File: src/rtl/act_lut_loader_interp.sv
// act_lut_loader_interp: loadable activation LUT with 2-stage interpolating lookup pipeline.
// Define ACT_LUT_READBACK_EN to add the registered rb_addr/rb_data table readback port.
module act_lut_loader_interp #(
  parameter int DATA_W = 8,
  parameter int ADDR_W = 4,
  parameter int FRAC_W = 4
) (
  input  logic              clk,
  input  logic              rst,
`ifdef ACT_LUT_READBACK_EN
  input  logic [ADDR_W:0]   rb_addr,
  output logic [DATA_W-1:0] rb_data,
`endif
  input  logic              load_start,
  input  logic              load_valid,
  output logic              load_ready,
  input  logic [DATA_W-1:0] load_data,
  input  logic              load_last,
  output logic              load_err,
  output logic              armed,
  input  logic              z_valid,
  output logic              z_ready,
  input  logic [DATA_W-1:0] z_value,
  output logic              a_valid,
  input  logic              a_ready,
  output logic [DATA_W-1:0] a
);
  localparam int ENTRIES = 2**ADDR_W + 1;
  localparam int PW = DATA_W + FRAC_W;
  localparam logic [ADDR_W:0] LAST = (ADDR_W+1)'(ENTRIES - 1);
  typedef enum logic [1:0] {EMPTY, LOAD, ARMED} state_t;
  state_t            r_state;
  logic [ADDR_W:0]   r_ptr;
  logic              r_load_ready, r_load_err, r_armed;
  logic [DATA_W-1:0] r_tab [ENTRIES];
  logic              r_v1, r_a_valid;
  logic [DATA_W-1:0] r_base, r_next, r_a;
  logic [FRAC_W-1:0] r_rem;
  logic              w_beat, w_adv, w_take;
  logic [ADDR_W:0]   w_idx0, w_idx1;
  logic [DATA_W:0]   w_diff;
  logic [PW-1:0]     w_prod;
  logic [DATA_W-1:0] w_sum;
  assign load_ready = r_load_ready;
  assign load_err   = r_load_err;
  assign armed      = r_armed;
  assign a_valid    = r_a_valid;
  assign a          = r_a;
  assign w_beat  = r_load_ready & load_valid & !load_start;
  assign w_adv   = !r_a_valid | a_ready;
  assign z_ready = r_armed & w_adv;
  assign w_take  = z_valid & z_ready;
  assign w_idx0  = {1'b0, z_value[DATA_W-1:FRAC_W]};
  assign w_idx1  = w_idx0 + {{ADDR_W{1'b0}}, 1'b1};
  // Products are formed modulo 2**PW; the interpolated result always fits DATA_W, so low bits suffice.
  assign w_diff = {r_next[DATA_W-1], r_next} - {r_base[DATA_W-1], r_base};
  assign w_prod = {{(FRAC_W-1){w_diff[DATA_W]}}, w_diff} * {{DATA_W{1'b0}}, r_rem};
  assign w_sum  = r_base + DATA_W'($signed(w_prod) >>> FRAC_W);
  always_ff @(posedge clk) begin
    if (rst) begin
      r_state      <= EMPTY;
      r_ptr        <= '0;
      r_load_ready <= 1'b0;
      r_load_err   <= 1'b0;
      r_armed      <= 1'b0;
    end else if (load_start) begin
      r_state      <= LOAD;
      r_ptr        <= '0;
      r_load_ready <= 1'b1;
      r_load_err   <= 1'b0;
      r_armed      <= 1'b0;
    end else if (w_beat) begin
      if (load_last && r_ptr == LAST) begin
        r_state      <= ARMED;
        r_load_ready <= 1'b0;
        r_armed      <= 1'b1;
      end else if (load_last || r_ptr == LAST) begin
        r_state      <= EMPTY;
        r_load_ready <= 1'b0;
        r_load_err   <= 1'b1;
      end else begin
        r_ptr <= r_ptr + 1'b1;
      end
    end
  end
  always_ff @(posedge clk) begin
    if (w_beat) r_tab[r_ptr] <= load_data;
  end
  // Single global stall: both stages advance together whenever the output slot frees up.
  always_ff @(posedge clk) begin
    if (rst) begin
      r_v1      <= 1'b0;
      r_a_valid <= 1'b0;
      r_a       <= '0;
    end else if (load_start) begin
      r_v1      <= 1'b0;
      r_a_valid <= 1'b0;
    end else if (w_adv) begin
      r_v1      <= w_take;
      r_a_valid <= r_v1;
      if (w_take) begin
        r_base <= r_tab[w_idx0];
        r_next <= r_tab[w_idx1];
        r_rem  <= z_value[FRAC_W-1:0];
      end
      if (r_v1) r_a <= w_sum;
    end
  end
`ifdef ACT_LUT_READBACK_EN
  always_ff @(posedge clk) begin
    if (rst) rb_data <= '0;
    else     rb_data <= (rb_addr < (ADDR_W+1)'(ENTRIES)) ? r_tab[rb_addr] : '0;
  end
`endif
endmodule
File: config.mk
export PLATFORM = ihp-sg13g2
export DESIGN_NAME = act_lut_loader_interp
export DESIGN_NICKNAME = d
export VERILOG_FILES = /design/src/rtl/act_lut_loader_interp.sv
export SDC_FILE = /design/constraint.sdc
export NUM_CORES = 1
export LEC_CHECK = 0
export BUFFER_PORTS_ARGS = -buffer_cell sg13g2_buf_2
export CAP_MARGIN = 0
export CORE_UTILIZATION = 55
export DETAILED_ROUTE_END_ITERATION = 6
export PLACE_DENSITY = 0.7
export SETUP_SLACK_MARGIN = 0.2
export SLEW_MARGIN = 15
export SYNTH_ARGS = -nofsm -noshare
export SYNTH_HDL_FRONTEND = slang
export SYNTH_SLANG_ARGS = --single-unit
export TNS_END_PERCENT = 30
File: constraint.sdc
create_clock -name clk -period 3.9 [get_ports clk]
set_input_delay 0.78 -clock clk [delete_from_list [all_inputs] [get_ports clk]]
set_output_delay 0.78 -clock clk [all_outputs]
set_load 0.01 [all_outputs]
==> flow_metrics.py, run 1 <==
metrics = {
    "sta": {
        "fin_crit_sh": 0.8839,
        "fin_skew_ns": 0.02440,
        "slew_headroom": 0.7223,
        "worst_pin_slew_ns": 0.6963,
        "setup_viol": 0,
        "min_period_ns": 3.447,
        "slew_viol_final": 0,
        "hold_viol": 0,
        "rsz0062_at_grt": "no",
        "fin_ws_ns": 0.4529,
        "drv_fanout": 1,
        "timing.hold.ws_ns": 0.2841,
        "fmax_ghz": 0.2901,
        "tns_ns": 0,
    },
    "global_routing": {
        "grt_max_degree": 17,
        "grt_antenna_before_repair": 0,
        "grt_pass1_wl_um": 63100,
        "grt_pass1_vias": 9693,
        "grt_usage": 0.09664,
        "grt.overflow.total": 0,
    },
    "route": {
        "routed_wl_um": 40130,
        "dr_wl_metal4_um": 1518,
        "route.metal3.wl_um": 16810,
        "avgViaCountPerCell": 6.418,
        "vias": 9685,
        "drt_iter0_drc": 578,
        "top_layer": "Metal4",
        "wire_per_inst_um": 26.60,
        "antenna_left": 0,
        "post-route-drc-count": 0,
        "first_pass_iters": 5,
        "wl_metal2_um": 21800,
    },
    "worst_setup_path": {
        "cpMaxStageDelayCell": "dfrbpq_1",
        "crit_family": "simple AND/OR/NAND/NOR gates",
        "max_stage_delay_ns": 0.25,
        "cp-start-kind": "flop",
        "critPathKind": "reg2reg",
        "cp_num_buf_inv": 6,
        "crit_fanout": 7,
        "arrival_ns": 3.70,
        "startpoint": "r_next[1]$_DFFE_PP_",
        "path_common_cell": "buf_2",
        "worstReg2RegStart": "r_next[1]$_DFFE_PP_",
        "critPathCaptureType": "flop",
        "crit_chain": "buf_1 -> xnor2_1 -> buf_1 -> nand4_1 -> o21ai_1 -> o21ai_1 -> buf_2 -> nand3b_1 -> a21oi_1 -> or4_1 -> nand3_1 -> a21oi_1 -> mux2_1 -> xnor2_1 -> buf_2 -> o21ai_1 -> buf_2 -> nand3_1 -> buf_2 -> a221oi_1 -> or3_1 -> a221oi_1 -> or3_1",
        "required_ns": 4.15,
    },
    "placement": {
        "place_congestion": 0.4625,
        "placed_area_um2": 22610,
        "dpl.hpwl_um": 30800,
        "place_ws_ns": 0.1676,
        "dp_cells": 1409,
        "port_buffers": 35,
    },
    "min_path": {
        "hp-class": "reg2reg",
        "worstHoldStart": "load_err$_SDFFE_PP0P_",
    },
    "die": {
        "dieHeight_um": 233.7,
        "die_x_um": 233.7,
        "io_pins": 36,
        "die_area_um2": 54590,
        "start_util": 0.5570,
        "fp.coreArea_um2": 38970,
        "row_count": 52,
        "tap_cells": 0,
    },
    "job": {
        "cap_violations": 0,
    },
    "layout": {
        "areaGrowthSynthToFinish_pct": 12.85,
        "diodes": 0,
        "finalNetCount": 1520,
        "drive_gt1_frac": 0.08615,
        "fin_area_um2": 24490,
        "final_util": 0.6286,
        "fin_cells": 1509,
    },
    "cts": {
        "clk_latency_ns": 0.39,
        "cts_tree": "built",
        "htreeDepth": 5,
        "cts_hold_buf": 0,
        "cts_made_buffers": 49,
        "root_buffer": "buf_8",
        "cts.sinks": 174,
        "clkTransAtPathRegs_ns": 0.03,
        "cts_buffer_depth": 3,
    },
    "synthesis": {
        "ys_top_cells_by_count": "174 x dfrbpq_1, 158 x mux2_1, 96 x buf_1",
        "synth_top_area_cell": "dfrbpq_1",
        "netlist_area_um2": 21700,
        "synth-main-ff-cell": "dfrbpq_1",
        "synth_seq_cells": 174,
        "synth_top_area_frac": 0.3928,
        "yosysUniqueCellTypes": 44,
        "syn_area_per_cell_um2": 17.47,
        "synthTopCellsByArea": "dfrbpq_1 39%, mux2_1 13%, mux4_1 8.3%",
        "synth_cells": 1242,
        "synth_most_common_cell": "dfrbpq_1",
        "ys_seq_area_frac": 0.3928,
        "yosys_warnings": 1,
    },
    "pwr": {
        "p_leak_nw": 1031,
        "p_per_area_nw_per_um2": 181.7,
        "vdd_ir_drop_max_uv": 2946,
        "totalPowerFinal_mw": 4.450,
    },
    "outcome": {
        "violations": "max-fanout violations",
        "outcome": "finished, violations left",
    },
}
==> final cells by class <==
type                    count  area [µm²]
tie cells                 174        1263
flip-flops and latches    174        8524
clock buffers              49        1504
multi-input cells         896       11630
repair buffers            161        1265
fillers                  1991       14470
clock inverters            14       76.20
inverters                  41       230.4
==> worst reg2reg max path: cells and delay by family, from the launching register on <==
| family | cells | stage delay [ns] |
|---|---|---|
| AOI/OAI and AO/OA | 7 | 0.87 |
| and+or+nand+nor | 7 | 0.91 |
| buffers and inverters | 6 | 0.77 |
| muxes | 1 | 0.22 |
| DFF | 1 | 0.25 |
| xor gates and xnor gates | 2 | 0.30 |
==> per-layer routing <==
metal | up-vias | GRT usage
Metal1 | 4983 | -
Metal2 | 4430 | 0.2484
Metal5 | - | 0
Metal4 | 0 | 0.002474
Metal3 | 272 | 0.1466
==> cell usage in the layout (no fill, tap or decap), types with 2 or more instances in the layout <==
cell type  netlist  routed
dfrbpq_1       174     174
tiehi            1     174
mux2_1         158     158
buf_1           96     111
nand2_1         80      80
nor2_1          79      79
o21ai_1         71      71
a21oi_1         67      67
inv_1           39      53
buf_2            9      49
mux4_1          47      47
xnor2_1         40      40
nand3_1         39      39
a221oi_1        37      37
a22oi_1         33      33
buf_8           16      33
nand2b_1        28      27
nor2b_1         26      26
and2_1          23      23
nor3_1          23      23
a21o_1          21      21
nand4_1         18      18
nor4_1          17      17
xor2_1          16      16
buf_16           1      16
and3_1          12      12
nand3b_1        12      12
or2_1            9       9
a21oi_2          9       9
or3_1            7       7
or2_2            5       5
nor3_2           4       4
or4_1            4       4
nand2b_2         2       3
nor2b_2          2       2
and4_2           2       2
==> registers in the layout (all words and copies together) (netlist names) <==
name / cells
armed: 1
load_err: 1
load_ready: 1
r_ptr: 5
a: 8
r_base: 8
a_valid: 1
r_tab: 136
r_v1: 1
r_rem: 4
r_next: 8
==> final timing paths <==
path	to	slack (ns)	cells after the start
setup reg to reg	a[7]$_SDFFE_PP0P_	0.45	23
hold / removal	load_err$_SDFFE_PP0P_	0.28	2
hold reg to reg	load_err$_SDFFE_PP0P_	0.28	2
setup / recovery	a[7]$_SDFFE_PP0P_	0.45	23
==> kinds of logic (layout without fill, tap and decap cells) <==
logic type | Yosys count | in the layout | synth area share
AND/OR/NAND/NOR | 396 | 396 | 0.1654
XOR/XNOR | 56 | 56 | 0.03745
buffers and inverters | 171 | 265 | 0.07131
multiplexers | 206 | 206 | 0.2155
flip-flops | 174 | 174 | 0.3928
AO/OA/AOI/OAI | 238 | 238 | 0.1172
other | 1 | 174 | 0.0003344
==> what timing repair did <==
item / 4_1_cts / 5_1_grt
hold endpoints to repair: 0 / 0
resized for setup: 0 / 3
setup buffers: 2 / 35
setup endpoints to repair: 1 / 4
pin swaps: 1 / 15
==> where the power goes <==
part / internal, mW / total, mW / switching (mW)
registers: 2.44 / 2.44 / 0.00774
logic: 0.0867 / 0.181 / 0.0940
clock network: 1.23 / 1.83 / 0.597
total: 3.75 / 4.45 / 0.699
Note: power is estimated with default switching activity, not from simulation.
==> inputs of run 2 (changes only) <==
Settings changed: CORE_MARGIN from default to 35, CTS_BUF_LIST from default to sg13g2_buf_8.
==> run 2 against run 1 <==
Against the previous run:
- the flow still finishes with violations (max-fanout violations)
- global-route usage fell by 2.3 points
- combinational power barely moved
- routed wire length rose by 3.8%
- flip-flop and latch count did not move
- first-iteration DRC count fell by 8.7%
- maximum frequency fell by 2.7%
- utilization rose by 0.36 points
- register-to-register slack got worse by 0.09 ns
- die area rose by 32%
- clock-buffer cell count did not move
- sequential power barely moved
- sequential share of layout area rose by 0.48 points
==> flow_metrics.py, run 2 (same netlist as run 1, synthesis figures left out) <==
metrics = {
    "route": {
        "post-route-drc-count": 0,
        "avgViaCountPerCell": 6.475,
        "vias": 9752,
        "wl_metal2_um": 22560,
        "antenna_left": 0,
        "route.metal3.wl_um": 17340,
        "first_pass_iters": 4,
        "drt_iter0_drc": 528,
        "routed_wl_um": 41650,
        "wire_per_inst_um": 27.65,
        "dr_wl_metal4_um": 1746,
    },
    "pwr": {
        "p_leak_nw": 993.4,
        "totalPowerFinal_mw": 4.098,
        "vdd_ir_drop_max_uv": 6902,
        "p_per_area_nw_per_um2": 169.6,
    },
    "cts": {
        "clk_latency_ns": 0.31,
        "cts_tree": "built",
        "htreeDepth": 5,
        "root_buffer": "buf_8",
        "cts_hold_buf": 0,
        "cts_made_buffers": 49,
        "clkTransAtPathRegs_ns": 0.03,
        "cts.sinks": 174,
        "cts_buffer_depth": 3,
    },
    "sta": {
        "slew_viol_final": 0,
        "worst_pin_slew_ns": 0.7708,
        "drv_fanout": 1,
        "fin_crit_sh": 0.9082,
        "hold_viol": 0,
        "fin_skew_ns": 0.008326,
        "setup_viol": 0,
        "timing.hold.ws_ns": 0.3009,
        "min_period_ns": 3.542,
        "rsz0062_at_grt": "no",
        "tns_ns": 0,
        "fmax_ghz": 0.2823,
        "slew_headroom": 0.6926,
    },
    "layout": {
        "areaGrowthSynthToFinish_pct": 11.32,
        "final_util": 0.6322,
        "diodes": 0,
        "drive_gt1_frac": 0.08765,
        "fin_area_um2": 24160,
        "final_cell_mix": "174 x dfrbpq_1, 174 x tiehi, 158 x mux2_1",
        "finalNetCount": 1517,
        "largest_reg_flops": 136,
        "top_register": "r_tab",
    },
    "job": {
        "cap_violations": 0,
    },
    "placement": {
        "placed_area_um2": 22600,
        "dpl.hpwl_um": 31710,
        "place_congestion": 0.4838,
        "port_buffers": 35,
    },
    "worst_setup_path": {
        "r2r_cells": 19,
        "crit_fanout": 8,
        "cp-start-kind": "flop",
        "arrival_ns": 3.73,
        "critPathKind": "reg2reg",
        "critPathCaptureType": "flop",
        "required_ns": 4.09,
    },
    "die": {
        "fp.coreArea_um2": 38220,
        "row_count": 51,
        "tap_cells": 0,
        "die_x_um": 268.7,
        "die_area_um2": 72170,
        "dieHeight_um": 268.7,
        "io_pins": 36,
        "start_util": 0.5679,
    },
    "min_path": {
        "hp-class": "reg2reg",
        "hold_path_depth": 2,
    },
    "global_routing": {
        "grt_pass1_wl_um": 64350,
        "grt_usage": 0.07320,
        "grt_use_metal2": 0.1857,
        "grt.overflow.total": 0,
        "grt_antenna_before_repair": 0,
        "use_metal3": 0.1123,
        "grt_max_degree": 17,
        "grt_pass1_vias": 9743,
        "grt_use_metal4": 0.002154,
        "grt_most_used_layer": "Metal2",
    },
    "outcome": {
        "outcome": "finished, violations left",
        "violations": "max-fanout violations",
    },
}
-- run 2: changes by cell type in the layout (fill, tap and decap cells not counted), sizes merged --
cell / change
buf: -3
-- run 2: path summary, 6_finish.rpt --
kind,slack [ns],start,endpoint
max,0.36,r_base[0]$_DFFE_PP_,a[7]$_SDFFE_PP0P_
max reg2reg,0.36,r_base[0]$_DFFE_PP_,a[7]$_SDFFE_PP0P_
min,0.30,armed$_SDFFE_PP0P_,armed$_SDFFE_PP0P_
min reg2reg,0.30,armed$_SDFFE_PP0P_,armed$_SDFFE_PP0P_
-- run 2: area by class of cell --
cell class,count,area (µm²)
tie,174,1263
sequential,174,8524
clock buffer,49,1156
fill,1967,14060
multi-input combinational,896,11660
timing repair buffer,158,1254
clock inverter,14,76.20
inverter,41,230.4
-- run 2: metrics by stage --
step | std cells | setup slack, ns
floorplan | 1415 | 0.8538
global placement | 1408 | 0.3833
detailed placement | 1408 | 0.2531
CTS | 1471 | 0.2479
global route | 1506 | 0.1690
finish | 1506 | 0.3580
-- run 2: layer usage --
metal | vias up | share of wire
Metal5 | - | 0
Metal4 | 0 | 0.042
Metal1 | 4987 | -
Metal2 | 4462 | 0.54
Metal3 | 303 | 0.42
-- run 2: what timing repair did --
| action | 4_1_cts | 5_1_grt |
|---|---|---|
| setup buffers | 0 | 35 |
| hold endpoints to repair | 0 | 0 |
| gates resized for setup | 0 | 6 |
| endpoints found under the setup margin | 0 | 4 |
-- run 2: critical path: stages, from the launching register on --
cell      delay (ns)
dfrbpq_1        0.28
nor2b_2         0.21
buf_1           0.10
a221oi_1        0.11
o21ai_1         0.24
buf_2           0.15
nand4_1         0.18
nand3b_1        0.10
and3_1          0.15
or4_1           0.13
nand3_1         0.15
a21oi_2         0.17
mux2_1          0.20
xnor2_1         0.15
o21ai_1         0.22
nand3_1         0.25
a221oi_1        0.23
or3_1           0.15
a221oi_1        0.08
or3_1           0.15
-- run 2: where the power goes --
group	total, mW	internal, mW	switching (mW)
logic	0.181	0.0864	0.0946
clock network	1.47	0.931	0.542
registers	2.44	2.44	0.00792
total	4.10	3.45	0.645
